===== config.mk =====
export PLATFORM = ihp-sg13g2
export DESIGN_NAME = seq_detect_param_flat
export DESIGN_NICKNAME = d
export VERILOG_FILES = /design/src/rtl/seq_detect_param_if.sv /design/src/rtl/seq_detect_param.sv /design/src/flat_wrapper.sv
export SDC_FILE = /design/constraint.sdc
export NUM_CORES = 1
export LEC_CHECK = 0
export ABC_AREA = 1
export BUFFER_PORTS_ARGS = -buffer_cell sg13g2_buf_2
export CORE_MARGIN = 24
export CORE_UTILIZATION = 35
export DETAILED_ROUTE_END_ITERATION = 12
export GPL_ROUTABILITY_DRIVEN = 1
export PLACE_DENSITY = 0.55
export SETUP_SLACK_MARGIN = 0.1
export SYNTH_ARGS = -nofsm -noshare
export SYNTH_HDL_FRONTEND = slang
export SYNTH_SLANG_ARGS = --single-unit

===== constraint.sdc =====
create_clock -name clk -period 1.55 [get_ports clk]
set_input_delay 0.2325 -clock clk [delete_from_list [all_inputs] [get_ports clk]]
set_output_delay 0.2325 -clock clk [all_outputs]
set_load 0.01 [all_outputs]

===== src/rtl/seq_detect_param_if.sv =====
`default_nettype none
// ============================================================================
//  Module   : seq_detect_param_if
//  Purpose  : Bundles the bit-pulse inputs, pattern-load controls and match
//             status outputs of the parameterised sequence detector.
//  Ports    : P1/P2     - '1' / '0' bit pulses (exactly one high = a bit)
//             mode      - 0 overlapping, 1 non-overlapping detection
//             load      - strobe loading pat_in as the new pattern
//             pat_in    - new pattern, MSB is the first bit of the sequence
//             z         - Mealy match flag
//             match_cnt - saturating count of matches
//             fill      - number of valid history bits
//  Modports : master drives the controls, slave is the detector.
//  Revision : 1.0 - initial release
// ============================================================================
interface seq_detect_param_if #(
    parameter int WIDTH = 4,
    parameter int CNT_W = 8
);
    localparam int FILL_W = $clog2(WIDTH + 1);

    logic               P1;
    logic               P2;
    logic               mode;
    logic               load;
    logic [WIDTH-1:0]   pat_in;
    logic               z;
    logic [CNT_W-1:0]   match_cnt;
    logic [FILL_W-1:0]  fill;

    modport master (
        output P1, P2, mode, load, pat_in,
        input  z, match_cnt, fill
    );

    modport slave (
        input  P1, P2, mode, load, pat_in,
        output z, match_cnt, fill
    );
endinterface
`default_nettype wire


===== src/rtl/seq_detect_param.sv =====
`default_nettype none
// ============================================================================
//  Module   : seq_detect_param
//  Purpose  : Parameterised serial pattern detector with run-time pattern
//             load, overlapping / non-overlapping modes and a saturating
//             match counter.
//  Ports    : clk   - single clock, rising edge
//             reset - asynchronous, active-low reset
//             bus   - seq_detect_param_if slave (bit pulses, mode, pattern
//                     load, z, match_cnt, fill)
//  Params   : WIDTH (2..16) pattern length, PATTERN reset pattern,
//             CNT_W match counter width
//  Revision : 1.0 - initial release
// ============================================================================
module seq_detect_param #(
    parameter int               WIDTH   = 4,
    parameter logic [WIDTH-1:0] PATTERN = WIDTH'(4'b1011),
    parameter int               CNT_W   = 8
) (
    input  wire logic         clk,
    input  wire logic         reset,
    seq_detect_param_if.slave bus
);
    localparam int                FILL_W     = $clog2(WIDTH + 1);
    localparam logic [FILL_W-1:0] C_FILL_MAX = FILL_W'(WIDTH - 1);

    // FILLING: fewer than WIDTH-1 history bits; ARMED: the next accepted
    // bit can complete a match.
    typedef enum logic [0:0] {
        FILLING = 1'b0,
        ARMED   = 1'b1
    } state_t;

    state_t             r_state;
    state_t             w_state_nxt;
    logic [WIDTH-1:0]   r_pat;
    logic [WIDTH-2:0]   r_hist;
    logic [FILL_W-1:0]  r_fill;
    logic [FILL_W-1:0]  w_fill_nxt;
    logic [CNT_W-1:0]   r_cnt;

    logic               w_bit_vld;
    logic               w_bit;
    logic               w_match;
    logic [WIDTH-1:0]   w_shift;

    // Exactly one pulse high means a bit; both or neither are ignored.
    assign w_bit_vld = bus.P1 ^ bus.P2;
    assign w_bit     = bus.P1;
    assign w_shift   = {r_hist, w_bit};

    // ------------------------------------------------------------------
    // Next-state / match logic
    // ------------------------------------------------------------------
    always_comb begin
        w_state_nxt = r_state;
        w_fill_nxt  = r_fill;
        w_match     = 1'b0;

        if (bus.load) begin
            // Load wins over any offered bit and restarts the history.
            w_state_nxt = FILLING;
            w_fill_nxt  = '0;
        end else if (w_bit_vld) begin
            w_match = (r_state == ARMED) && (w_shift == r_pat);
            if (w_match && bus.mode) begin
                // Non-overlap: none of the matched bits may be reused.
                w_state_nxt = FILLING;
                w_fill_nxt  = '0;
            end else if (r_state == ARMED) begin
                w_state_nxt = ARMED;
                w_fill_nxt  = C_FILL_MAX;
            end else begin
                w_fill_nxt  = r_fill + FILL_W'(1);
                w_state_nxt = (w_fill_nxt == C_FILL_MAX) ? ARMED : FILLING;
            end
        end
    end

    // ------------------------------------------------------------------
    // State, history, pattern and counter registers
    // ------------------------------------------------------------------
    always_ff @(posedge clk or negedge reset) begin
        if (!reset) begin
            r_state <= FILLING;
            r_fill  <= '0;
            r_hist  <= '0;
            r_pat   <= PATTERN;
            r_cnt   <= '0;
        end else begin
            r_state <= w_state_nxt;
            r_fill  <= w_fill_nxt;
            if (bus.load) begin
                r_pat <= bus.pat_in;
            end else if (w_bit_vld) begin
                r_hist <= w_shift[WIDTH-2:0];
            end
            if (w_match && !(&r_cnt)) begin
                r_cnt <= r_cnt + CNT_W'(1);
            end
        end
    end

    assign bus.z         = w_match;
    assign bus.match_cnt = r_cnt;
    assign bus.fill      = r_fill;
endmodule
`default_nettype wire


===== src/flat_wrapper.sv =====
// flat-port wrapper written by rule: the top's interface ports become plain ports
module seq_detect_param_flat 
#(
    parameter int               WIDTH   = 4,
    parameter logic [WIDTH-1:0] PATTERN = WIDTH'(4'b1011),
    parameter int               CNT_W   = 8
)
  (clk, reset, bus_P1, bus_P2, bus_mode, bus_load, bus_pat_in, bus_z, bus_match_cnt, bus_fill);
  seq_detect_param_if #(.WIDTH(WIDTH), .CNT_W(CNT_W)) bus_i ();
  input  wire logic clk;
  input  wire logic reset;
  input wire logic [$bits(bus_i.P1)-1:0] bus_P1;
  input wire logic [$bits(bus_i.P2)-1:0] bus_P2;
  input wire logic [$bits(bus_i.mode)-1:0] bus_mode;
  input wire logic [$bits(bus_i.load)-1:0] bus_load;
  input wire logic [$bits(bus_i.pat_in)-1:0] bus_pat_in;
  output wire logic [$bits(bus_i.z)-1:0] bus_z;
  output wire logic [$bits(bus_i.match_cnt)-1:0] bus_match_cnt;
  output wire logic [$bits(bus_i.fill)-1:0] bus_fill;
  assign bus_i.P1 = bus_P1;
  assign bus_i.P2 = bus_P2;
  assign bus_i.mode = bus_mode;
  assign bus_i.load = bus_load;
  assign bus_i.pat_in = bus_pat_in;
  assign bus_z = bus_i.z;
  assign bus_match_cnt = bus_i.match_cnt;
  assign bus_fill = bus_i.fill;
  seq_detect_param #(.WIDTH(WIDTH), .PATTERN(PATTERN), .CNT_W(CNT_W)) u_core (.clk(clk), .reset(reset), .bus(bus_i));
endmodule

==> flow_metrics.env, run 1 <==
export IMPL_maxSlewViolCount=0
export IMPL_cts_root_buf="buf_4"
export IMPL_synth_top_area_cell="dfrbpq_1"
export IMPL_synth_comb_area_leader="simple AND/OR/NAND/NOR gates"
export IMPL_grt_usage_pct=3.36
export IMPL_synth_area_sq_um=1800
export IMPL_synthTopCellsByArea="dfrbpq_1, nand2_1, nand3_1, o21ai_1, inv_1"
export IMPL_grt_max_degree=9
export IMPL_rsz0062_at_grt="no"
export IMPL_arrival_ps=1280
export IMPL_cts_sink_count=19
export IMPL_synth_cells=121
export IMPL_diodes=0
export IMPL_end_kind="flip-flop"
export IMPL_crit_top_cell="nand3_1"
export IMPL_yosys_warnings=1
export IMPL_holdCritStartpoint="bus_pat_in[1]"
export IMPL_synthXorXnorAreaFrac_pct=4.83
export IMPL_gr_total_overflow=0
export IMPL_routed_wl_mm=3.18
export IMPL_powerDensity_nw_per_um2=515
export IMPL_switchingPower_uw=199
export IMPL_muxShareOfSynthArea_pct=1.01
export IMPL_dp_hpwl_mm=2.55
export IMPL_nets=165
export IMPL_pwr_share_comb_pct=11.1
export IMPL_hold_class="input pin to flip-flop"
export IMPL_hold_viol_final=0
export IMPL_utilization_pct=43.5
export IMPL_fin_crit_sh_pct=77.7
export IMPL_rows=18
export IMPL_startpoint_type="flip-flop"
export IMPL_postCtsSetupBuffers=0
export IMPL_grt_pass1_wl_mm=5.10
export IMPL_drv_fanout=0
export IMPL_gp_congestion=0.490
export IMPL_drive_gt1_share_pct=19.5
export IMPL_vdd_drop_max_mv=3.17
export IMPL_cts_made_buffers=5
export IMPL_cp_slowest_cell="nand4_1"
export IMPL_path_class="flip-flop to flip-flop"
export IMPL_h_tree_depth=2
export IMPL_setup_violations=0
export IMPL_drtIter0Drc=40
export IMPL_synth_top_cell_area_share_pct=51.6
export IMPL_p_clk_share_pct=21.4
export IMPL_syn_num_nets=131
export IMPL_holdWs_ps=165
export IMPL_ant_nets=0
export IMPL_vias=847
export IMPL_pwr_share_seq_pct=67.5
export IMPL_clk_latency_ps=190
export IMPL_synth_compound_area_share_pct=7.75
export IMPL_max_freq_mhz=830
export IMPL_ys_ff_latch=19
export IMPL_grt_pass1_vias=864
export IMPL_r2r_slack_ps=350
export IMPL_worstReg2RegEnd="u_core.bus.match_cnt[4]$_DFFE_PN0P_"
export IMPL_run_status="complete, no violations"
export IMPL_wire_per_inst_um=20.7
export IMPL_antenna_found_initial=0
export IMPL_synth_area_per_cell_sq_um=14.9
export IMPL_viasPerCell=5.50
export IMPL_clk_pin_slew_ps=40
export IMPL_switching_share_pct=18.3
export IMPL_area_growth_pct=17.5
export IMPL_fillCellCount=320
export IMPL_crit_path_max_incr_delay_ps=300
export IMPL_firstDrtPassIters=4
export IMPL_core_sq_um=4870
export IMPL_fin_skew_ps=4.10
export IMPL_tap_cells=0
export IMPL_drcViolationCount=0
export IMPL_cts_path_max_buffers=2
export IMPL_cp_max_fo=6
export IMPL_io_buffers=21
export IMPL_initial_core_util_pct=37.1
export IMPL_io_pins=22
export IMPL_max_slew_margin_pct=88.5
export IMPL_die_x_um=120
export IMPL_synthDistinctLibCells=19
export IMPL_cts_tree="done"
export IMPL_leakage_uw=0.178
export IMPL_die_area_sq_um=14300
export IMPL_synth_simple_gate_area_share_pct=29.9
export IMPL_die_y_um=120
export IMPL_hold_path_depth=2
export IMPL_r2r_cells=6
export IMPL_cp_required_ps=1630
export IMPL_worstMarginPinSlew_ps=289
export IMPL_yosysSeqAreaShare_pct=51.6
export IMPL_finalCriticalPeriod_ps=1200
export IMPL_fin_tns_setup_ps=0
export IMPL_holdPathEnd="u_core.r_pat[1]$_DFFE_PN1P_"
export IMPL_crit_reg2reg_launch="u_core.bus.match_cnt[0]$_DFFE_PN0P_"
export IMPL_drv_cap=0
export IMPL_worstPathCellList="nand3_1 > nor3_2 > nand4_1 > buf_1 > nand3_1 > nand2_1"
export IMPL_cellInternalPower_uw=892
==> synth_stat cells (all sizes together) <==
library cell	instances
mux2	1
nor2b	5
nand2	31
dfrbpq	19
xor2	4
buf	2
inv	13
o21ai	8
nand4	1
nand2b	4
nor2	8
nand3	13
nand3b	1
a21o	1
a21oi	6
xnor2	2
nor3	2
==> worst max-delay path, delay by kind of cell, from the launching register on <==
family	cells	cell delay [ps]
AND/OR/NAND/NOR	5	700
flip-flops	1	240
buffers and inverters	1	150
==> power groups by stage <==
stage	Sequential, uW	Clock (uW)	Combinational (uW)
6_report	736	234	122
5_1_grt	740	266	138
4_1_cts	737	243	122
3_5_place_dp	743	0	122
3_3_place_gp	743	0	120
2_1_floorplan	742	0	77.5
==> worst max-delay path by stage <==
| stage | start | endpoint | slack [ps] | cells past startpoint |
|---|---|---|---|---|
| after floorplan | u_core.bus.match_cnt[0]$_DFFE_PN0P_ | u_core.bus.match_cnt[0]$_DFFE_PN0P_ | 410 | 6 |
| after global placement | bus_P1 | u_core.bus.match_cnt[6]$_DFFE_PN0P_ | 270 | 8 |
| after detailed placement | bus_P1 | u_core.bus.match_cnt[6]$_DFFE_PN0P_ | 210 | 8 |
| after CTS | u_core.r_hist[1]$_DFFE_PN0P_ | bus_z | 190 | 7 |
| after global routing | u_core.bus.match_cnt[0]$_DFFE_PN0P_ | u_core.bus.match_cnt[5]$_DFFE_PN0P_ | 220 | 6 |
| final | u_core.bus.match_cnt[0]$_DFFE_PN0P_ | u_core.bus.match_cnt[4]$_DFFE_PN0P_ | 350 | 6 |
==> per-stage QoR <==
stage / instances / cell area (sq um) / setup WS, ps / total power, uW
global placement: 148 / 2030 / 275 / 863
floorplan: 121 / 1800 / 405 / 820
CTS: 154 / 2110 / 186 / 1100
detailed placement: 148 / 2030 / 213 / 866
finish: 154 / 2120 / 345 / 1090
global route: 154 / 2120 / 219 / 1140
==> sequential cells by signal, indices dropped and copies added (netlist names) <==
register / count
u_core.bus.match_cnt: 8
u_core.r_pat: 4
u_core.bus.fill: 3
u_core.r_hist: 3
u_core.r_state: 1
==> repair_timing <==
item | 4_1_cts | 5_1_grt
endpoints found under the setup margin | 0 | 1
gates resized for setup | 0 | 1
hold buffers | 0 | 0
==> layout make-up <==
| cell class | instances | area [sq um] | area share, % |
|---|---|---|---|
| Clock buffer | 5 | 72.6 | 3.42 |
| Clock inverter | 1 | 5.44 | 0.257 |
| Inverter | 13 | 70.8 | 3.34 |
| Multi-Input combinational cell | 87 | 791 | 37.3 |
| Sequential cell | 19 | 931 | 43.9 |
| Timing Repair Buffer | 29 | 249 | 11.7 |
==> placed cells by master, fill, tap and decap left out <==
cell / instances
a21o_1: 1
a21oi_1: 6
buf_1: 8
buf_2: 21
buf_4: 5
dfrbpq_1: 19
inv_1: 14
mux2_1: 1
nand2_1: 29
nand2_2: 2
nand2b_1: 4
nand3_1: 13
nand3b_1: 1
nand4_1: 1
nor2_1: 8
nor2b_1: 5
nor3_2: 2
o21ai_1: 8
xnor2_1: 2
xor2_1: 4
==> routing by layer <==
layer / vias up / routed length [um] / track usage (%)
Metal1: 470 / - / -
Metal3: 0 / 1570 / 5.95
Metal5: - / 0 / 0
Metal4: 0 / 0 / 0
Metal2: 377 / 1610 / 7.66
==> cells by family after synthesis <==
logic type / after synthesis
muxes: 1
buffers and inverters: 15
DFF: 19
AOI/OAI and AO/OA: 15
and+or+nand+nor: 65
xor gates and xnor gates: 6
(Power assumes the default switching activity.)
==> run 2, diff against run 1 <==
--- a/config.mk
+++ b/config.mk
@@ -11,7 +11,7 @@
 export CORE_UTILIZATION = 35
 export DETAILED_ROUTE_END_ITERATION = 12
 export GPL_ROUTABILITY_DRIVEN = 1
-export PLACE_DENSITY = 0.55
+export PLACE_DENSITY = 0.57
 export SETUP_SLACK_MARGIN = 0.1
 export SYNTH_ARGS = -nofsm -noshare
 export SYNTH_HDL_FRONTEND = slang
==> constraint.sdc (replaced) <==
create_clock -name clk -period 1.09 [get_ports clk]
set_input_delay 0.1635 -clock clk [delete_from_list [all_inputs] [get_ports clk]]
set_output_delay 0.1635 -clock clk [all_outputs]
set_load 0.01 [all_outputs]
==> run 2 against run 1 <==
Die area stayed put. Core utilization is 5.0 points higher. Clock power is 52% higher. Register-to-register slack worse by 310 ps.
==> flow_metrics.env, run 2 (same netlist as run 1, synthesis figures left out) <==
export IMPL_drv_fanout=0
export IMPL_max_freq_mhz=934
export IMPL_dp_hpwl_mm=2.64
export IMPL_cts_path_max_buffers=2
export IMPL_cp_max_fo=3
export IMPL_wire_per_inst_um=20.6
export IMPL_most_common_layout_cells="buf_2, nand2_1, buf_1, nand3_1, inv_1"
export IMPL_fin_ws_ps=19.0
export IMPL_initial_core_util_pct=37.1
export IMPL_max_slew_margin_pct=90.0
export IMPL_ant_nets=0
export IMPL_crit_path_max_incr_delay_ps=190
export IMPL_rsz0062_at_grt="yes"
export IMPL_ctsHoldBuffers=0
export IMPL_grt_pass1_vias=925
export IMPL_pre_cts_slack_ps=36.7
export IMPL_cts_made_buffers=5
export IMPL_setup_violations=0
export IMPL_die_y_um=120
export IMPL_mostFrequentLayoutCell="buf_2"
export IMPL_tap_cells=0
export IMPL_finalCriticalPeriod_ps=1070
export IMPL_grt_usage_pct=3.69
export IMPL_viasPerCell=5.24
export IMPL_rows=18
export IMPL_cp_slowest_cell="dfrbpq_2"
export IMPL_core_sq_um=4870
export IMPL_maxSlewViolCount=0
export IMPL_instances_no_fill=174
export IMPL_drv_cap=0
export IMPL_crit_buf_inv=2
export IMPL_cts_root_buf="buf_4"
export IMPL_cts_sink_count=19
export IMPL_drcViolationCount=0
export IMPL_hold_viol_final=0
export IMPL_area_growth_pct=30.9
export IMPL_arrival_ps=910
export IMPL_utilization_pct=48.5
export IMPL_fin_skew_ps=3.03
export IMPL_holdWs_ps=103
export IMPL_grt_max_degree=9
export IMPL_powerDensity_nw_per_um2=695
export IMPL_crit_top_cell="nand2_1"
export IMPL_gp_congestion=0.507
export IMPL_nets=183
export IMPL_clk_pin_slew_ps=40
export IMPL_firstDrtPassIters=2
export IMPL_clk_latency_ps=190
export IMPL_die_x_um=120
export IMPL_cp_required_ps=930
export IMPL_startpoint_type="flip-flop"
export IMPL_grt_pass1_wl_mm=5.57
export IMPL_leakage_uw=0.166
export IMPL_run_status="complete, no violations"
export IMPL_antenna_found_initial=0
export IMPL_worstPathCellList="nand2_1 > nand2_2 > nor2b_1 > nand2_1 > nor3_2 > buf_2 > buf_8"
export IMPL_io_buffers=21
export IMPL_drive_gt1_share_pct=32.2
export IMPL_drtIter0Drc=50
export IMPL_cp_top_family="simple AND/OR/NAND/NOR gates"
export IMPL_hold_class="input pin to flip-flop"
export IMPL_routed_wl_mm=3.59
export IMPL_die_area_sq_um=14300
export IMPL_h_tree_depth=2
export IMPL_vias=912
export IMPL_cts_tree="done"
export IMPL_io_pins=22
export IMPL_gr_total_overflow=0
export IMPL_fin_crit_sh_pct=98.3
export IMPL_end_kind="primary output"
export IMPL_vdd_drop_max_mv=5.20
export IMPL_largest_register_ffs=8
export IMPL_dp_cells=151
export IMPL_fillCellCount=313
export IMPL_fin_tns_setup_ps=0
export IMPL_path_class="flip-flop to primary output"
export IMPL_diodes=0
export IMPL_worstMarginPinSlew_ps=250
[run 2: cell types whose count changed in the layout (fill, tap and decap cells not counted), moves of 2 or more]
cell,delta
nand2_2,+6
inv_1,-3
inv_4,+2
buf_1,+14
dfrbpq_2,+10
buf_2,+4
dfrbpq_1,-10
buf_8,+2
nand2_1,-6
[run 2: layer usage]
| metal | GRT usage (%) | routed length [um] | up-vias |
|---|---|---|---|
| Metal1 | - | - | 508 |
| Metal2 | 8.99 | 1880 | 395 |
| Metal3 | 6.08 | 1640 | 9 |
| Metal4 | 0 | 68 | 0 |
| Metal5 | 0 | 0 | - |
[run 2: stage by stage]
step | power, uW | instance area, sq um
2_1_floorplan | 1170 | 1810
3_3_place_gp | 1230 | 2070
3_5_place_dp | 1240 | 2070
4_1_cts | 1620 | 2230
5_1_grt | 1720 | 2360
6_report | 1640 | 2360
[run 2: area by class of cell]
cell class | count | area (sq um) | area share (%)
clock buffers | 7 | 87.1 | 3.69
flip-flops and latches | 19 | 949 | 40.2
clock inverters | 1 | 5.44 | 0.231
inverters | 13 | 83.5 | 3.54
multi-input cells | 87 | 816 | 34.6
repair buffers | 47 | 419 | 17.8
[run 2: power by group]
| part | switching (uW) | internal [uW] |
|---|---|---|
| clock | 164 | 192 |
| sequential | 34.1 | 1030 |
| combinational | 114 | 109 |
| total | 312 | 1330 |
[run 2: worst paths after layout]
check | from | end | slack [ps] | cells past startpoint
worst max-delay path | u_core.r_pat[0]$_DFFE_PN1P_ | bus_z | 20 | 7
worst min-delay path | bus_pat_in[1] | u_core.r_pat[1]$_DFFE_PN1P_ | 100 | 2
worst min register to register | u_core.bus.match_cnt[4]$_DFFE_PN0P_ | u_core.bus.match_cnt[4]$_DFFE_PN0P_ | 300 | 2
worst max register to register | u_core.r_pat[0]$_DFFE_PN1P_ | u_core.bus.match_cnt[5]$_DFFE_PN0P_ | 40 | 10
max in group asynchronous | reset | u_core.bus.match_cnt[2]$_DFFE_PN0P_ | 600 | 2
min in group asynchronous | reset | u_core.r_pat[2]$_DFFE_PN0P_ | 170 | 1
[run 2: timing repair]
action,CTS,global route
endpoints found under the setup margin,8,10
endpoints found under the hold margin,0,0
resized for setup,11,15
pin swaps,4,12
setup buffers,5,10
==> run 3, diff against run 2 <==
--- a/config.mk
+++ b/config.mk
@@ -11,7 +11,7 @@
 export CORE_UTILIZATION = 35
 export DETAILED_ROUTE_END_ITERATION = 12
 export GPL_ROUTABILITY_DRIVEN = 1
-export PLACE_DENSITY = 0.57
+export PLACE_DENSITY = 0.63
 export SETUP_SLACK_MARGIN = 0.1
 export SYNTH_ARGS = -nofsm -noshare
 export SYNTH_HDL_FRONTEND = slang
==> run 3 against run 2 <==
Power is 1.8% lower. Critical path depth is 1 higher. Clock skew about the same. Combinational power shrank 2%. Flip-flop and latch count stayed put. Sequential power barely moved. Routed wire length increased by 5.0%. Worst hold slack better by 1.5 ps. Maximum frequency up 0.75%. Core utilization stayed put. Largest cell class unchanged. Largest power group unchanged.
==> flow_metrics.env, run 3 (same netlist as run 1, synthesis figures left out) <==
export IMPL_run_status="complete, no violations"
export IMPL_most_common_layout_cells="buf_2, nand2_1, buf_1, nand3_1"
export IMPL_dp_hpwl_mm=2.59
export IMPL_clk_pin_slew_ps=40
export IMPL_vias=935
export IMPL_die_area_sq_um=14300
export IMPL_drtIter0Drc=36
export IMPL_cp_required_ps=930
export IMPL_nets=181
export IMPL_pwr_share_seq_pct=65.8
export IMPL_holdCritStartpoint="bus_pat_in[1]"
export IMPL_max_freq_mhz=941
export IMPL_finalPower_uw=1610
export IMPL_setup_violations=0
export IMPL_fin_skew_ps=3.10
export IMPL_routed_wl_mm=3.77
export IMPL_cts_sink_count=19
export IMPL_maxSlewViolCount=0
export IMPL_die_x_um=120
export IMPL_crit_reg2reg_launch="u_core.r_hist[1]$_DFFE_PN0P_"
export IMPL_crit_top_cell="nand2_2"
export IMPL_worstPathCellList="inv_4 > nand2_2 > nand2_2 > nor2b_1 > nand2_1 > nor3_2 > buf_2 > buf_8"
export IMPL_fin_crit_sh_pct=97.5
export IMPL_diodes=0
export IMPL_die_y_um=120
export IMPL_vdd_drop_max_mv=4.70
export IMPL_core_sq_um=4870
export IMPL_largest_register_ffs=8
export IMPL_mostFrequentLayoutCell="buf_2"
export IMPL_clk_latency_ps=190
export IMPL_r2r_cells=12
export IMPL_leakage_uw=0.170
export IMPL_cp_top_family="simple AND/OR/NAND/NOR gates"
export IMPL_fin_tns_setup_ps=0
export IMPL_rsz0062_at_grt="yes"
export IMPL_p_clk_share_pct=20.6
export IMPL_io_pins=22
export IMPL_design_area_sq_um=2360
export IMPL_grt_pass1_wl_mm=5.52
export IMPL_cts_root_buf="buf_4"
export IMPL_grt_usage_pct=3.58
export IMPL_switching_share_pct=19.2
export IMPL_cts_tree="done"
export IMPL_grt_max_degree=9
export IMPL_viasPerCell=5.50
export IMPL_finalCriticalPeriod_ps=1060
export IMPL_ctsHoldBuffers=0
export IMPL_grt_pass1_vias=922
export IMPL_arrival_ps=900
export IMPL_cts_path_max_buffers=2
export IMPL_cellInternalPower_uw=1300
export IMPL_wire_per_inst_um=22.2
export IMPL_switchingPower_uw=309
export IMPL_drv_cap=0
export IMPL_gp_congestion=0.500
export IMPL_r2r_slack_ps=40
export IMPL_rows=18
export IMPL_cp_max_fo=2
export IMPL_hold_class="input pin to flip-flop"
export IMPL_io_buffers=21
export IMPL_placed_area_sq_um=2060
export IMPL_end_kind="primary output"
export IMPL_startpoint_type="flip-flop"
export IMPL_area_growth_pct=30.9
export IMPL_pwr_share_comb_pct=13.6
export IMPL_tap_cells=0
export IMPL_utilization_pct=48.5
export IMPL_powerDensity_nw_per_um2=683
export IMPL_crit_path_max_incr_delay_ps=210
export IMPL_holdWs_ps=105
export IMPL_initial_core_util_pct=37.1
export IMPL_max_slew_margin_pct=91.5
export IMPL_cts_made_buffers=5
export IMPL_path_class="flip-flop to primary output"
export IMPL_drv_fanout=0
export IMPL_worstReg2RegEnd="u_core.bus.match_cnt[6]$_DFFE_PN0P_"
export IMPL_firstDrtPassIters=4
export IMPL_fillCellCount=296
export IMPL_hold_viol_final=0
export IMPL_antenna_found_initial=0
export IMPL_ant_nets=0
export IMPL_worstMarginPinSlew_ps=214
export IMPL_cp_slowest_cell="dfrbpq_2"
export IMPL_h_tree_depth=2
export IMPL_drcViolationCount=0
export IMPL_drive_gt1_share_pct=32.9
export IMPL_holdPathEnd="u_core.r_pat[1]$_DFFE_PN1P_"
export IMPL_hold_path_depth=2
export IMPL_gr_total_overflow=0
export IMPL_crit_buf_inv=3
==> run 3: cell count changes in the layout (fill, tap and decap cells not counted), sizes merged <==
cell and delta:
buf -4
==> run 3: per-stage QoR <==
stage,std cells,setup slack (ps)
after CTS,163,-1.84
after global placement,150,62.4
final,170,27.0
after global routing,170,-41.0
after detailed placement,150,47.2
after floorplan,121,-53.0
==> run 3: layout make-up <==
cell class | instances | area [sq um] | share of cell area (%)
timing repair buffer | 45 | 437 | 18.5
clock inverter | 1 | 5.44 | 0.231
inverter | 13 | 83.5 | 3.54
clock buffer | 5 | 72.6 | 3.07
multi-input combinational | 87 | 816 | 34.6
sequential | 19 | 945 | 40.0
==> run 3: metal layers <==
metal   global-route usage, %  part of all wire (%)  wire length, um
Metal2                   8.43                    52             1960
Metal3                   6.16                    46             1750
Metal4                      0                   1.5               58
Metal5                      0                     0                0
==> run 3: what timing repair did <==
action | in CTS | in global routing
resized for setup | 18 | 9
setup buffers | 7 | 7
setup endpoints to repair | 9 | 9
gates cloned | 0 | 0
pin swaps | 3 | 5
hold endpoints to repair | 0 | 0
==> run 3: worst max path at each step <==
stage                                        start                             endpoint  slack (ps)  cells past startpoint
6_report              u_core.r_hist[1]$_DFFE_PN0P_                                bus_z          30                      8
5_1_grt               u_core.r_hist[1]$_DFFE_PN0P_  u_core.bus.match_cnt[4]$_DFFE_PN0P_         -40                     11
4_1_cts               u_core.r_hist[1]$_DFFE_PN0P_                                bus_z          -2                      8
3_5_place_dp                                bus_P1                                bus_z          50                      8
3_3_place_gp   u_core.bus.match_cnt[0]$_DFFE_PN0P_  u_core.bus.match_cnt[5]$_DFFE_PN0P_          60                      7
2_1_floorplan  u_core.bus.match_cnt[0]$_DFFE_PN0P_  u_core.bus.match_cnt[2]$_DFFE_PN0P_         -50                      6
==> run 3: power by group through the flow <==
stage / logic (uW) / clock network [uW] / registers, uW
CTS: 199 / 345 / 1060
global route: 242 / 374 / 1070
finish: 219 / 332 / 1060
global placement: 173 / 0 / 1060
floorplan: 112 / 0 / 1060
detailed placement: 178 / 0 / 1060
